$ cat src/rtl/phrase_seq_pkg.sv
// Shared types and defaults for the song arrangement sequencer.
package phrase_seq_pkg;

   localparam int unsigned DEF_ADDR_W     = 8;
   localparam int unsigned DEF_ID_W       = 5;
   localparam int unsigned PHRASE_SILENCE = 0;

   typedef enum logic [1:0] {
      ST_IDLE = 2'd0,
      ST_PLAY = 2'd1,
      ST_DONE = 2'd2
   } seq_state_e;

endpackage

$ cat src/rtl/phrase_seq_step_counter.sv
// Modulo-STEPS step position counter within one phrase; clear beats enable.
module phrase_step_counter #(
   parameter int unsigned STEPS  = 16,
   parameter int unsigned STEP_W = 4
) (
   input  logic              clk,
   input  logic              rst_n,
   input  logic              clr_i,
   input  logic              en_i,
   output logic [STEP_W-1:0] cnt_o,
   output logic              last_c_o
);

   localparam logic [STEP_W-1:0] LAST = STEP_W'(STEPS - 1);

   logic [STEP_W-1:0] cnt_q;
   logic [STEP_W-1:0] cnt_d;

   assign last_c_o = (cnt_q == LAST);

   always_comb begin
      cnt_d = cnt_q;
      if (clr_i) begin
         cnt_d = '0;
      end else if (en_i) begin
         cnt_d = last_c_o ? '0 : cnt_q + STEP_W'(1);
      end
   end

   always_ff @(posedge clk or negedge rst_n) begin
      if (!rst_n) begin
         cnt_q <= '0;
      end else begin
         cnt_q <= cnt_d;
      end
   end

   assign cnt_o = cnt_q;

endmodule

$ cat src/rtl/phrase_sequencer.sv
// Walks the external arrangement ROM one phrase per STEPS_PER_PHRASE ticks and
// presents the current phrase ID, with play/pause/halt and loop or one-shot end.
module phrase_sequencer
   import phrase_seq_pkg::*;
#(
   parameter  int unsigned ADDR_W           = DEF_ADDR_W,
   parameter  int unsigned ID_W             = DEF_ID_W,
   parameter  int unsigned SONG_LEN         = 153,
   parameter  int unsigned START_ADDR       = 1,
   parameter  int unsigned LOOP_ADDR        = 1,
   parameter  int unsigned STEPS_PER_PHRASE = 16,
   localparam int unsigned STEP_W           = (STEPS_PER_PHRASE > 1) ? $clog2(STEPS_PER_PHRASE) : 1
) (
   input  logic              clk,
   input  logic              rst_n,
   input  logic              start,
   input  logic              halt,
   input  logic              pause,
   input  logic              loop_en,
   input  logic              step_tick,
   output logic [ADDR_W-1:0] rom_addr,
   input  logic [ID_W-1:0]   rom_data,
   output logic [ID_W-1:0]   phrase_id,
   output logic [STEP_W-1:0] step_idx,
   output logic              phrase_start,
   output logic              song_end,
   output logic              busy
);

   localparam logic [ADDR_W-1:0] LAST_A  = ADDR_W'(SONG_LEN - 1);
   localparam logic [ADDR_W-1:0] START_A = ADDR_W'(START_ADDR);
   localparam logic [ADDR_W-1:0] LOOP_A  = ADDR_W'(LOOP_ADDR);
   localparam logic [ID_W-1:0]   SILENCE = ID_W'(PHRASE_SILENCE);

   seq_state_e        state_q, state_d;
   logic [ADDR_W-1:0] addr_q, addr_d;
   logic [ID_W-1:0]   phrase_q, phrase_d;
   logic              load_q, load_d;
   logic              pstart_q, pstart_d;
   logic              send_q, send_d;
   logic              busy_q, busy_d;

   logic              cnt_clr_c;
   logic              cnt_en_c;
   logic              cnt_last_c;

   // A tick is accepted only in PLAY, unpaused, and when no command outranks it.
   assign cnt_en_c = (state_q == ST_PLAY) && step_tick && !pause && !halt && !start;

   phrase_step_counter #(
      .STEPS  (STEPS_PER_PHRASE),
      .STEP_W (STEP_W)
   ) u_step_cnt (
      .clk      (clk),
      .rst_n    (rst_n),
      .clr_i    (cnt_clr_c),
      .en_i     (cnt_en_c),
      .cnt_o    (step_idx),
      .last_c_o (cnt_last_c)
   );

   always_comb begin
      state_d   = state_q;
      addr_d    = addr_q;
      phrase_d  = phrase_q;
      load_d    = 1'b0;
      pstart_d  = 1'b0;
      send_d    = 1'b0;
      cnt_clr_c = 1'b0;

      // Pending load completes regardless of ticks or pause; only halt cancels it.
      if ((state_q == ST_PLAY) && load_q) begin
         phrase_d = rom_data;
         pstart_d = 1'b1;
      end

      if (halt) begin
         state_d   = ST_IDLE;
         addr_d    = '0;
         phrase_d  = SILENCE;
         pstart_d  = 1'b0;
         cnt_clr_c = 1'b1;
      end else if (start) begin
         state_d   = ST_PLAY;
         addr_d    = START_A;
         load_d    = 1'b1;
         cnt_clr_c = 1'b1;
      end else begin
         unique case (state_q)
            ST_PLAY: begin
               if (cnt_en_c && cnt_last_c) begin
                  if (addr_q < LAST_A) begin
                     addr_d = addr_q + ADDR_W'(1);
                     load_d = 1'b1;
                  end else begin
                     send_d = 1'b1;
                     if (loop_en) begin
                        addr_d = LOOP_A;
                        load_d = 1'b1;
                     end else begin
                        state_d  = ST_DONE;
                        phrase_d = SILENCE;
                        pstart_d = 1'b0;
                     end
                  end
               end
            end
            default: ;
         endcase
      end

      busy_d = (state_d == ST_PLAY);
   end

   always_ff @(posedge clk or negedge rst_n) begin
      if (!rst_n) begin
         state_q  <= ST_IDLE;
         addr_q   <= '0;
         phrase_q <= SILENCE;
         load_q   <= 1'b0;
         pstart_q <= 1'b0;
         send_q   <= 1'b0;
         busy_q   <= 1'b0;
      end else begin
         state_q  <= state_d;
         addr_q   <= addr_d;
         phrase_q <= phrase_d;
         load_q   <= load_d;
         pstart_q <= pstart_d;
         send_q   <= send_d;
         busy_q   <= busy_d;
      end
   end

   assign rom_addr     = addr_q;
   assign phrase_id    = phrase_q;
   assign phrase_start = pstart_q;
   assign song_end     = send_q;
   assign busy         = busy_q;

endmodule
$ cat config.mk
export PLATFORM = ihp-sg13g2
export DESIGN_NAME = phrase_sequencer
export DESIGN_NICKNAME = d
export VERILOG_FILES = /design/src/rtl/phrase_seq_pkg.sv /design/src/rtl/phrase_seq_step_counter.sv /design/src/rtl/phrase_sequencer.sv
export SDC_FILE = /design/constraint.sdc
export NUM_CORES = 1
export LEC_CHECK = 0
export BUFFER_PORTS_ARGS = -buffer_cell sg13g2_buf_2
export CORE_UTILIZATION = 58
export DETAILED_ROUTE_END_ITERATION = 7
export HOLD_SLACK_MARGIN = 0.03
export PLACE_DENSITY = 0.89
export RECOVER_POWER = 25
export SLEW_MARGIN = 5
export SYNTH_ARGS = -nofsm -noshare
export SYNTH_HDL_FRONTEND = slang
export SYNTH_SLANG_ARGS = --single-unit
export TNS_END_PERCENT = 100
$ cat constraint.sdc
create_clock -name clk -period 2.7 [get_ports clk]
set_clock_uncertainty 0.05 [all_clocks]
set_input_delay 0.54 -clock clk [delete_from_list [all_inputs] [get_ports clk]]
set_output_delay 0.54 -clock clk [all_outputs]
set_load 0.005 [all_outputs]
==> results of run 1 <==
-- path summary, 6_finish.rpt --
| check | startpoint | to | slack [ns] |
|---|---|---|---|
| setup / recovery | pause | rom_addr[7]$_DFFE_PN0P_ | 1.31 |
| setup reg to reg | rom_addr[3]$_DFFE_PN0P_ | rom_addr[1]$_DFFE_PN0P_ | 1.35 |
| min in group asynchronous | rst_n | rom_addr[4]$_DFFE_PN0P_ | 0.56 |
| max in group asynchronous | rst_n | u_step_cnt.cnt_o[2]$_DFFE_PN0P_ | 1.58 |
| hold reg to reg | state_q[1]$_DFF_PN0_ | state_q[1]$_DFF_PN0_ | 0.29 |
| hold / removal | state_q[1]$_DFF_PN0_ | state_q[1]$_DFF_PN0_ | 0.29 |
-- final cells by class --
class	count	area, µm²	area share (%)
flip-flops and latches	23	1127	43.79
multi-input cells	102	1012	39.35
repair buffers	40	344.7	13.40
clock buffers	5	45.36	1.763
inverters	7	38.10	1.481
clock inverters	1	5.443	0.2116
-- stage by stage --
step	cells	cell area, µm²
floorplan	138	2259
global placement	172	2524
detailed placement	172	2524
CTS	178	2575
global route	178	2573
finish	178	2573
-- synthesized netlist by cell type (all sizes together), types with 2 or more instances --
master,instances
dfrbpq,23
nand2,14
nor3,11
o21ai,11
nor2,9
and2,8
nand4,8
a21oi,7
a221oi,7
inv,7
buf,6
nand2b,6
nand3,5
nor2b,3
xor2,3
and3,2
or2,2
-- cells by family after synthesis --
group,synth area share [%]
buf+inv,5.301
flops,49.88
simple gates,30.52
xor+xnor,2.570
compound gates,11.73
-- worst max-delay path: stages --
cell and delay (ns):
buf_2 0.06, nand2b_1 0.16, or3_1 0.23, buf_1 0.17, or4_1 0.21, o21ai_1 0.04
-- flip-flops by register name, indices dropped and copies added, names as in the netlist --
signal / cells
busy: 1
state_q: 2
u_step_cnt.cnt_o: 4
rom_addr: 8
song_end: 1
phrase_id: 5
load_q: 1
phrase_start: 1
-- power by group --
| part | switching [mW] | internal [mW] | total, mW |
|---|---|---|---|
| Combinational | 0.0196 | 0.0134 | 0.0330 |
| Sequential | 0.00325 | 0.464 | 0.467 |
| Clock | 0.0723 | 0.0382 | 0.111 |
| Total | 0.0952 | 0.516 | 0.611 |
-- per-layer routing --
metal	vias to the layer above	routed length, µm	track usage, %
Metal1	590	-	-
Metal2	513	2461	20.33
Metal3	50	1772	9.137
Metal4	0	235	0.2118
Metal5	-	0	0
==> metrics.cfg, run 1 <==
[status]
outcome = finished clean

[timing]
setup_ws_ns = 1.315
tightest_slew_ns = 0.3737
finalCritPeriodShare_pct = 51.31
clock.fmax_ghz = 0.7219
drv_slew = 0
slew_headroom_pct = 85.10
setup_viol = 0
min_period_ns = 1.385
worst_hold_slack_ns = 0.2918
drv_fanout = 0
tns_ns = 0
hold_violations = 0
rsz0062_at_grt = no

[flow_run]
maxCapViolCount = 0

[logic_synthesis]
netlist_area_um2 = 2259
syn_inst = 138
yosysSeqAreaShare_pct = 49.88
synth_top_area_cell = dfrbpq_1
syn_avg_cell_area_um2 = 16.37
synth.ff_latch_count = 23
synth.area.top_cells = dfrbpq_1 (50%), a221oi_1 (4.5%), nand2_1 (4.5%)
synth_top_cell_area_share_pct = 49.88
synth.net_count = 150
synthFlopType = dfrbpq_1
yosysWarnings = 1
synth_cell_type_count = 28

[detailed_routing]
antenna_left = 0
drtIter0Drc = 122
drt_pass1_iterations = 4
vias = 1153
avgRoutedWirePerCell_um = 25.11
drc = 0
wl_mm = 4.469
viasPerCell = 6.478

[grt]
antenna_found_initial = 0
grt_usage_pct = 7.025
grt_max_degree = 9
grt_overflow = 0
grt_pass1_vias = 1072
grt_pass1_wl_mm = 7.077

[power]
worst_ir_drop_vdd_mv = 1.161
leakagePower_nw = 81.71
power_density_nw_per_um2 = 237.5
fin_total_pwr_mw = 0.6110

[floorplanning]
die-area_um2 = 9488
coreArea_um2 = 3745
die_width_um = 97.41
start_util_pct = 60.32
rows = 16
io-pin-count = 32
dieHeight_um = 97.41
taps = 0

[worst_setup_path]
start_kind = primary input
cp.arrival_ns = 1.42
critical_path_class = primary input to register
rr_worst_depth = 5
critPathCaptureType = register
crit_path_max_fanout = 8
required_ns = 2.73

[clock_network]
cts.sinks = 23
clk_pin_slew_ns = 0.07
numCtsBuffers = 5
cts_resized = 0
cts_setup_buffers = 0
root_buffer = buf_2
tritoncts = built
clock_path_buffers = 2
clock_latency_ns = 0.21
h-tree-depth = 2
ctsHoldBuffers = 0

[finish]
n_antenna_cell = 0
nets = 191
area_growth_pct = 13.90
mostFrequentLayoutCell = buf_2
final_core_util_pct = 68.70
num-fill-cells = 200
final_cell_mix = buf_2 (35), dfrbpq_1 (23), nand2_1 (14)
drive_above_1_share_pct = 21.91

[place]
place_congestion = 0.4697
hpwlAfterDp_mm = 3.526
io_buffers = 31
place_ws_ns = 1.102

[hold_path]
hold_path_class = register to register
hold_path_depth = 2

(Power assumes the default switching activity.)
==> run 2, diff against run 1 <==
--- a/config.mk
+++ b/config.mk
@@ -6,10 +6,10 @@
 export NUM_CORES = 1
 export LEC_CHECK = 0
 export BUFFER_PORTS_ARGS = -buffer_cell sg13g2_buf_2
-export CORE_UTILIZATION = 58
+export CORE_UTILIZATION = 54
 export DETAILED_ROUTE_END_ITERATION = 7
 export HOLD_SLACK_MARGIN = 0.03
-export PLACE_DENSITY = 0.89
+export PLACE_DENSITY = 0.84
 export RECOVER_POWER = 25
 export SLEW_MARGIN = 5
 export SYNTH_ARGS = -nofsm -noshare
==> constraint.sdc (replaced) <==
create_clock -name clk -period 1.29 [get_ports clk]
set_clock_uncertainty 0.05 [all_clocks]
set_input_delay 0.258 -clock clk [delete_from_list [all_inputs] [get_ports clk]]
set_output_delay 0.258 -clock clk [all_outputs]
set_load 0.005 [all_outputs]
==> run 2 against run 1 <==
Critical path depth down 1. Final cell count up 2.8%. Count of clock-buffer cells in the layout unchanged. Sequential share of layout area down 0.67 points. Register-to-register slack worse by 1.3 ns.
==> metrics.cfg, run 2 (synthesized netlist as in run 1, its figures left out) <==
[status]
outcome = finished clean

[timing]
slew_headroom_pct = 88.34
setup_viol = 0
rsz0062_at_grt = no
min_period_ns = 1.214
drv_fanout = 0
clock.fmax_ghz = 0.8237
tns_ns = 0
drv_slew = 0
finalCritPeriodShare_pct = 94.11
hold_violations = 0
tightest_slew_ns = 0.2923

[finish]
mostFrequentLayoutCell = buf_2
final_cell_mix = buf_2 (37), dfrbpq_1 (23), nand2_1 (14)
nets = 196
final_core_util_pct = 67.16
n_antenna_cell = 0
largest_reg_flops = 8
area_growth_pct = 15.66
drive_above_1_share_pct = 22.40

[power]
worst_ir_drop_vdd_mv = 5.540
power_density_nw_per_um2 = 489.3
leakagePower_nw = 91.50

[worst_setup_path]
rr_startpoint = u_step_cnt.cnt_o[0]$_DFFE_PN0P_
crit_path_max_fanout = 8
rr_worst_depth = 5
crit-reg2reg-capture = rom_addr[7]$_DFFE_PN0P_
critical_path_class = register to register
required_ns = 1.31
start_kind = register
critPathCaptureType = register
cp.arrival_ns = 1.24
reg2reg_slack_ns = 0.08

[detailed_routing]
wl_mm = 4.529
drt_pass1_iterations = 4
drtIter0Drc = 134
metal3_length_mm = 1.904
dr_wl_metal4_um = 290
viasPerCell = 6.530
avgRoutedWirePerCell_um = 24.75
highest_layer = Metal5
antenna_left = 0
drc = 0
metal2Wirelength_mm = 2.313
vias = 1195

[place]
place_congestion = 0.4696
io_buffers = 31
hpwlAfterDp_mm = 3.494

[clock_network]
numCtsBuffers = 5
tritoncts = built
clock_latency_ns = 0.21
cts_setup_buffers = 0
root_buffer = buf_2
h-tree-depth = 2
cts.sinks = 23
clk_pin_slew_ns = 0.07
clock_path_buffers = 2

[grt]
grt_max_degree = 9
grt_pass1_wl_mm = 7.466
grt_pass1_vias = 1190
grt_usage_pct = 7.022
grt_overflow = 0
antenna_found_initial = 0

[floorplanning]
dieHeight_um = 99.68
taps = 0
coreArea_um2 = 3890
io-pin-count = 32
die-area_um2 = 9935
rows = 16
start_util_pct = 58.07
die_width_um = 99.68

[hold_path]
holdPathEnd = phrase_id[4]$_DFF_PN0_
hp-start = halt
hold_path_depth = 2
hold_path_class = primary input to register

[flow_run]
maxCapViolCount = 0

run 2: through the flow:
| step | power (mW) | std cells | setup slack [ns] | hold slack (ns) | area [µm²] |
|---|---|---|---|---|---|
| floorplan | 1.025 | 138 | 0.2094 | 0.2314 | 2259 |
| global placement | 1.062 | 177 | 0.1033 | 0.2546 | 2560 |
| detailed placement | 1.066 | 177 | 0.01975 | 0.2652 | 2560 |
| CTS | 1.284 | 183 | 0.05702 | 0.1492 | 2611 |
| global route | 1.315 | 183 | 0.02559 | 0.1369 | 2613 |
| finish | 1.278 | 183 | 0.07603 | 0.1622 | 2613 |
run 2: area by class of cell:
cell class	count	area, µm²
multi-input cells	102	1012
clock buffers	5	45.36
flip-flops and latches	23	1127
inverters	7	38.10
fillers	198	1277
clock inverters	1	5.443
repair buffers	45	384.7
run 2: repair_timing:
| action | CTS | global route |
|---|---|---|
| setup endpoints to repair | 0 | 6 |
| hold buffers | 0 | 0 |
| gates resized for setup | 0 | 2 |
run 2: worst max-delay path, stage by stage (launching register included):
cell and delay, ns:
dfrbpq_1 0.24, nand4_1 0.17, or3_1 0.23, buf_2 0.14, or4_1 0.20, o21ai_1 0.05
run 2: how the worst max path moves through the flow:
stage	startpoint	end	slack [ns]	cells after the start
after floorplan	start	rom_addr[1]$_DFFE_PN0P_	0.21	5
after global placement	pause	rom_addr[7]$_DFFE_PN0P_	0.10	6
after detailed placement	pause	rom_addr[7]$_DFFE_PN0P_	0.02	6
after CTS	u_step_cnt.cnt_o[2]$_DFFE_PN0P_	rom_addr[7]$_DFFE_PN0P_	0.06	5
after global routing	u_step_cnt.cnt_o[2]$_DFFE_PN0P_	rom_addr[7]$_DFFE_PN0P_	0.03	5
final	u_step_cnt.cnt_o[0]$_DFFE_PN0P_	rom_addr[7]$_DFFE_PN0P_	0.08	5
run 2: metal layers:
layer | vias to the layer above | global-route usage, %
Metal5 | - | 0
Metal4 | 4 | 0
Metal3 | 56 | 10.45
Metal2 | 537 | 18.68
Metal1 | 598 | -
run 2: power breakdown:
group          total, mW  switching [mW]  internal, mW
sequential         0.977         0.00615         0.971
combinational     0.0688          0.0404        0.0284
clock              0.232           0.152        0.0800
total               1.28           0.199          1.08
==> run 3, diff against run 2 <==
--- a/config.mk
+++ b/config.mk
@@ -5,11 +5,12 @@
 export SDC_FILE = /design/constraint.sdc
 export NUM_CORES = 1
 export LEC_CHECK = 0
+export ABC_AREA = 1
 export BUFFER_PORTS_ARGS = -buffer_cell sg13g2_buf_2
-export CORE_UTILIZATION = 54
+export CORE_UTILIZATION = 52
 export DETAILED_ROUTE_END_ITERATION = 7
 export HOLD_SLACK_MARGIN = 0.03
-export PLACE_DENSITY = 0.84
+export PLACE_DENSITY = 0.83
 export RECOVER_POWER = 25
 export SLEW_MARGIN = 5
 export SYNTH_ARGS = -nofsm -noshare
==> run 3 against run 2 <==
Utilization down 2.6 points. Count of clock-buffer cells in the layout unchanged. Worst hold slack better by 0.077 ns. Synthesized cell count down 5.1%. Final cell count down 4.9%. Setup slack better by 0.10 ns. Cell area down 6.8%. Critical path depth up 2. Combinational power up 17%. Fmax up 9.3%. Power up 0.84%. Largest power group unchanged.
==> metrics.cfg, run 3 <==
[status]
outcome = finished clean

[grt]
grt_pass1_wl_mm = 6.393
antenna_found_initial = 0
busiest_layer = Metal2
grt_max_degree = 9
metal3_usage_pct = 9.211
grt_overflow = 0
grt_util_metal4_pct = 0.1048
grtUsagemetal2_pct = 16.13
grt_pass1_vias = 1072
grt_usage_pct = 6.134

[finish]
final_cell_mix = buf_2 (35), dfrbpq_1 (23), nand2_1 (22)
final_core_util_pct = 64.52
area_growth_pct = 18.34
final_cells = 174
nets = 187
num-fill-cells = 200
n_antenna_cell = 0
mostFrequentLayoutCell = buf_2
drive_above_1_share_pct = 28.74
largest_reg_flops = 8
finish.instance_area_um2 = 2435

[worst_setup_path]
cp.arrival_ns = 1.15
rr_worst_depth = 7
required_ns = 1.33
crit_path_max_fanout = 5
critical_path_class = register to register
start_kind = register
critPathCaptureType = register

[logic_synthesis]
netlist_area_um2 = 2058
synth.area.top_cells = dfrbpq_1 (55%), nand2_1 (8.1%), nand3_1 (6.2%)
synth.ff_latch_count = 23
ys_top_cells_by_count = dfrbpq_1 (23), nand2_1 (23), nor2_1 (16), nand3_1 (14), a21oi_1 (12)
yosysSeqAreaShare_pct = 54.76
synth_top_cell_area_share_pct = 54.76
synth_cell_type_count = 19
yosysWarnings = 1
syn_inst = 131
syn_avg_cell_area_um2 = 15.71
synthFlopType = dfrbpq_1
synth_top_area_cell = dfrbpq_1
synth.net_count = 143

[clock_network]
h-tree-depth = 2
root_buffer = buf_2
tritoncts = built
ctsHoldBuffers = 0
cts_setup_buffers = 0
clock_latency_ns = 0.20
cts.sinks = 23
clk_pin_slew_ns = 0.07
numCtsBuffers = 5
clock_path_buffers = 2
cts_resized = 0

[power]
worst_ir_drop_vdd_mv = 3.417
p_clk_share_pct = 17.4
leakagePower_nw = 94.71
swShare_pct = 15.22
power.switching_mw = 0.1962
seqPwrFrac_pct = 76.4
internal_power_mw = 1.093
power_density_nw_per_um2 = 529.4
pwr-share-comb_pct = 6.2

[floorplanning]
rows = 16
coreArea_um2 = 3774
io-pin-count = 32
die_width_um = 97.91
dieHeight_um = 97.91
die-area_um2 = 9585
start_util_pct = 54.52
taps = 0

[place]
dpl_cell_area_um2 = 2382
hpwlAfterDp_mm = 3.046
place_congestion = 0.4747
io_buffers = 31
dp.cells = 168

[detailed_routing]
avgRoutedWirePerCell_um = 21.49
drc = 0
wl_mm = 3.739
vias = 1039
viasPerCell = 5.971
drt_pass1_iterations = 4
drtIter0Drc = 84
antenna_left = 0

[timing]
slew_headroom_pct = 91.51
clock.fmax_ghz = 0.9003
worst_hold_slack_ns = 0.2393
tightest_slew_ns = 0.2129
tns_ns = 0
hold_violations = 0
rsz0062_at_grt = no
setup_viol = 0
finalCritPeriodShare_pct = 86.11
min_period_ns = 1.111
drv_fanout = 0
drv_slew = 0

[hold_path]
hold_path_class = primary input to register
hold_path_depth = 4

[flow_run]
maxCapViolCount = 0

-- run 3: cell types whose count changed in the layout (fill, tap and decap cells not counted), sizes merged, moves of 3 or more --
| cell | previous run | this run |
|---|---|---|
| a21oi | 7 | 12 |
| a221oi | 7 | 0 |
| and2 | 8 | 0 |
| buf | 50 | 43 |
| inv | 8 | 11 |
| nand2 | 14 | 31 |
| nand2b | 6 | 0 |
| nand3 | 5 | 14 |
| nand4 | 8 | 1 |
| nor2 | 9 | 18 |
| nor2b | 3 | 10 |
| nor3 | 11 | 4 |
| o21ai | 11 | 3 |
-- run 3: per-stage QoR --
stage / power [mW] / setup slack [ns]
6_report: 1.289 / 0.1792
5_1_grt: 1.330 / 0.02657
4_1_cts: 1.295 / 0.1520
3_5_place_dp: 1.083 / 0.08785
3_3_place_gp: 1.081 / 0.1475
2_1_floorplan: 1.039 / 0.2974
-- run 3: worst max-delay path, cell delays in order (launching register included) --
cell      delay (ns)
dfrbpq_1        0.24
nand2_1         0.09
nand2_1         0.08
nand2_1         0.12
nor2_1          0.13
nand2_1         0.14
a21oi_1         0.11
a21oi_1         0.05
-- run 3: logic make-up after synthesis --
kind of cell              count (synthesis)  share of synthesized area (%)
AOI/OAI and AO/OA                        15                          6.614
DFF                                      23                          54.76
buffers and inverters                    11                          3.263
and+or+nand+nor                          79                          33.25
xor gates and xnor gates                  3                          2.116
-- run 3: metal layers --
metal   part of all wire (%)  wire length, µm  vias up
Metal2                    52             1934      473
Metal3                    43             1619       40
Metal4                   4.9              185        0
Metal1                     -                -      526
Metal5                     0                0        -
-- run 3: worst paths after layout --
path                                         start                      end  slack [ns]
setup / recovery           rom_addr[3]$_DFFE_PN0P_           busy$_DFF_PN0_        0.18
hold / removal                         rom_data[1]   phrase_id[1]$_DFF_PN0_        0.24
min in group asynchronous                    rst_n  rom_addr[7]$_DFFE_PN0P_        0.32
max in group asynchronous                    rst_n   phrase_id[0]$_DFF_PN0_        0.58
hold reg to reg             phrase_id[3]$_DFF_PN0_   phrase_id[3]$_DFF_PN0_        0.27
setup reg to reg           rom_addr[3]$_DFFE_PN0P_           busy$_DFF_PN0_        0.18
-- run 3: power groups by stage --
stage                     clock [mW]  sequential (mW)  combinational, mW
after global placement             0             1.00             0.0786
after floorplan                    0             1.00             0.0363
after CTS                      0.229            0.984             0.0813
after detailed placement           0             1.00             0.0806
after global routing           0.255            0.984             0.0910
final                          0.224            0.985             0.0803
-- run 3: final cells by class --
class | count | area (µm²) | share of cell area (%)
clock buffer | 5 | 45.36 | 1.863
sequential | 23 | 1127 | 46.27
inverter | 10 | 59.88 | 2.459
clock inverter | 1 | 5.443 | 0.2235
timing repair buffer | 38 | 330.2 | 13.56
multi-input combinational | 97 | 867.3 | 35.62
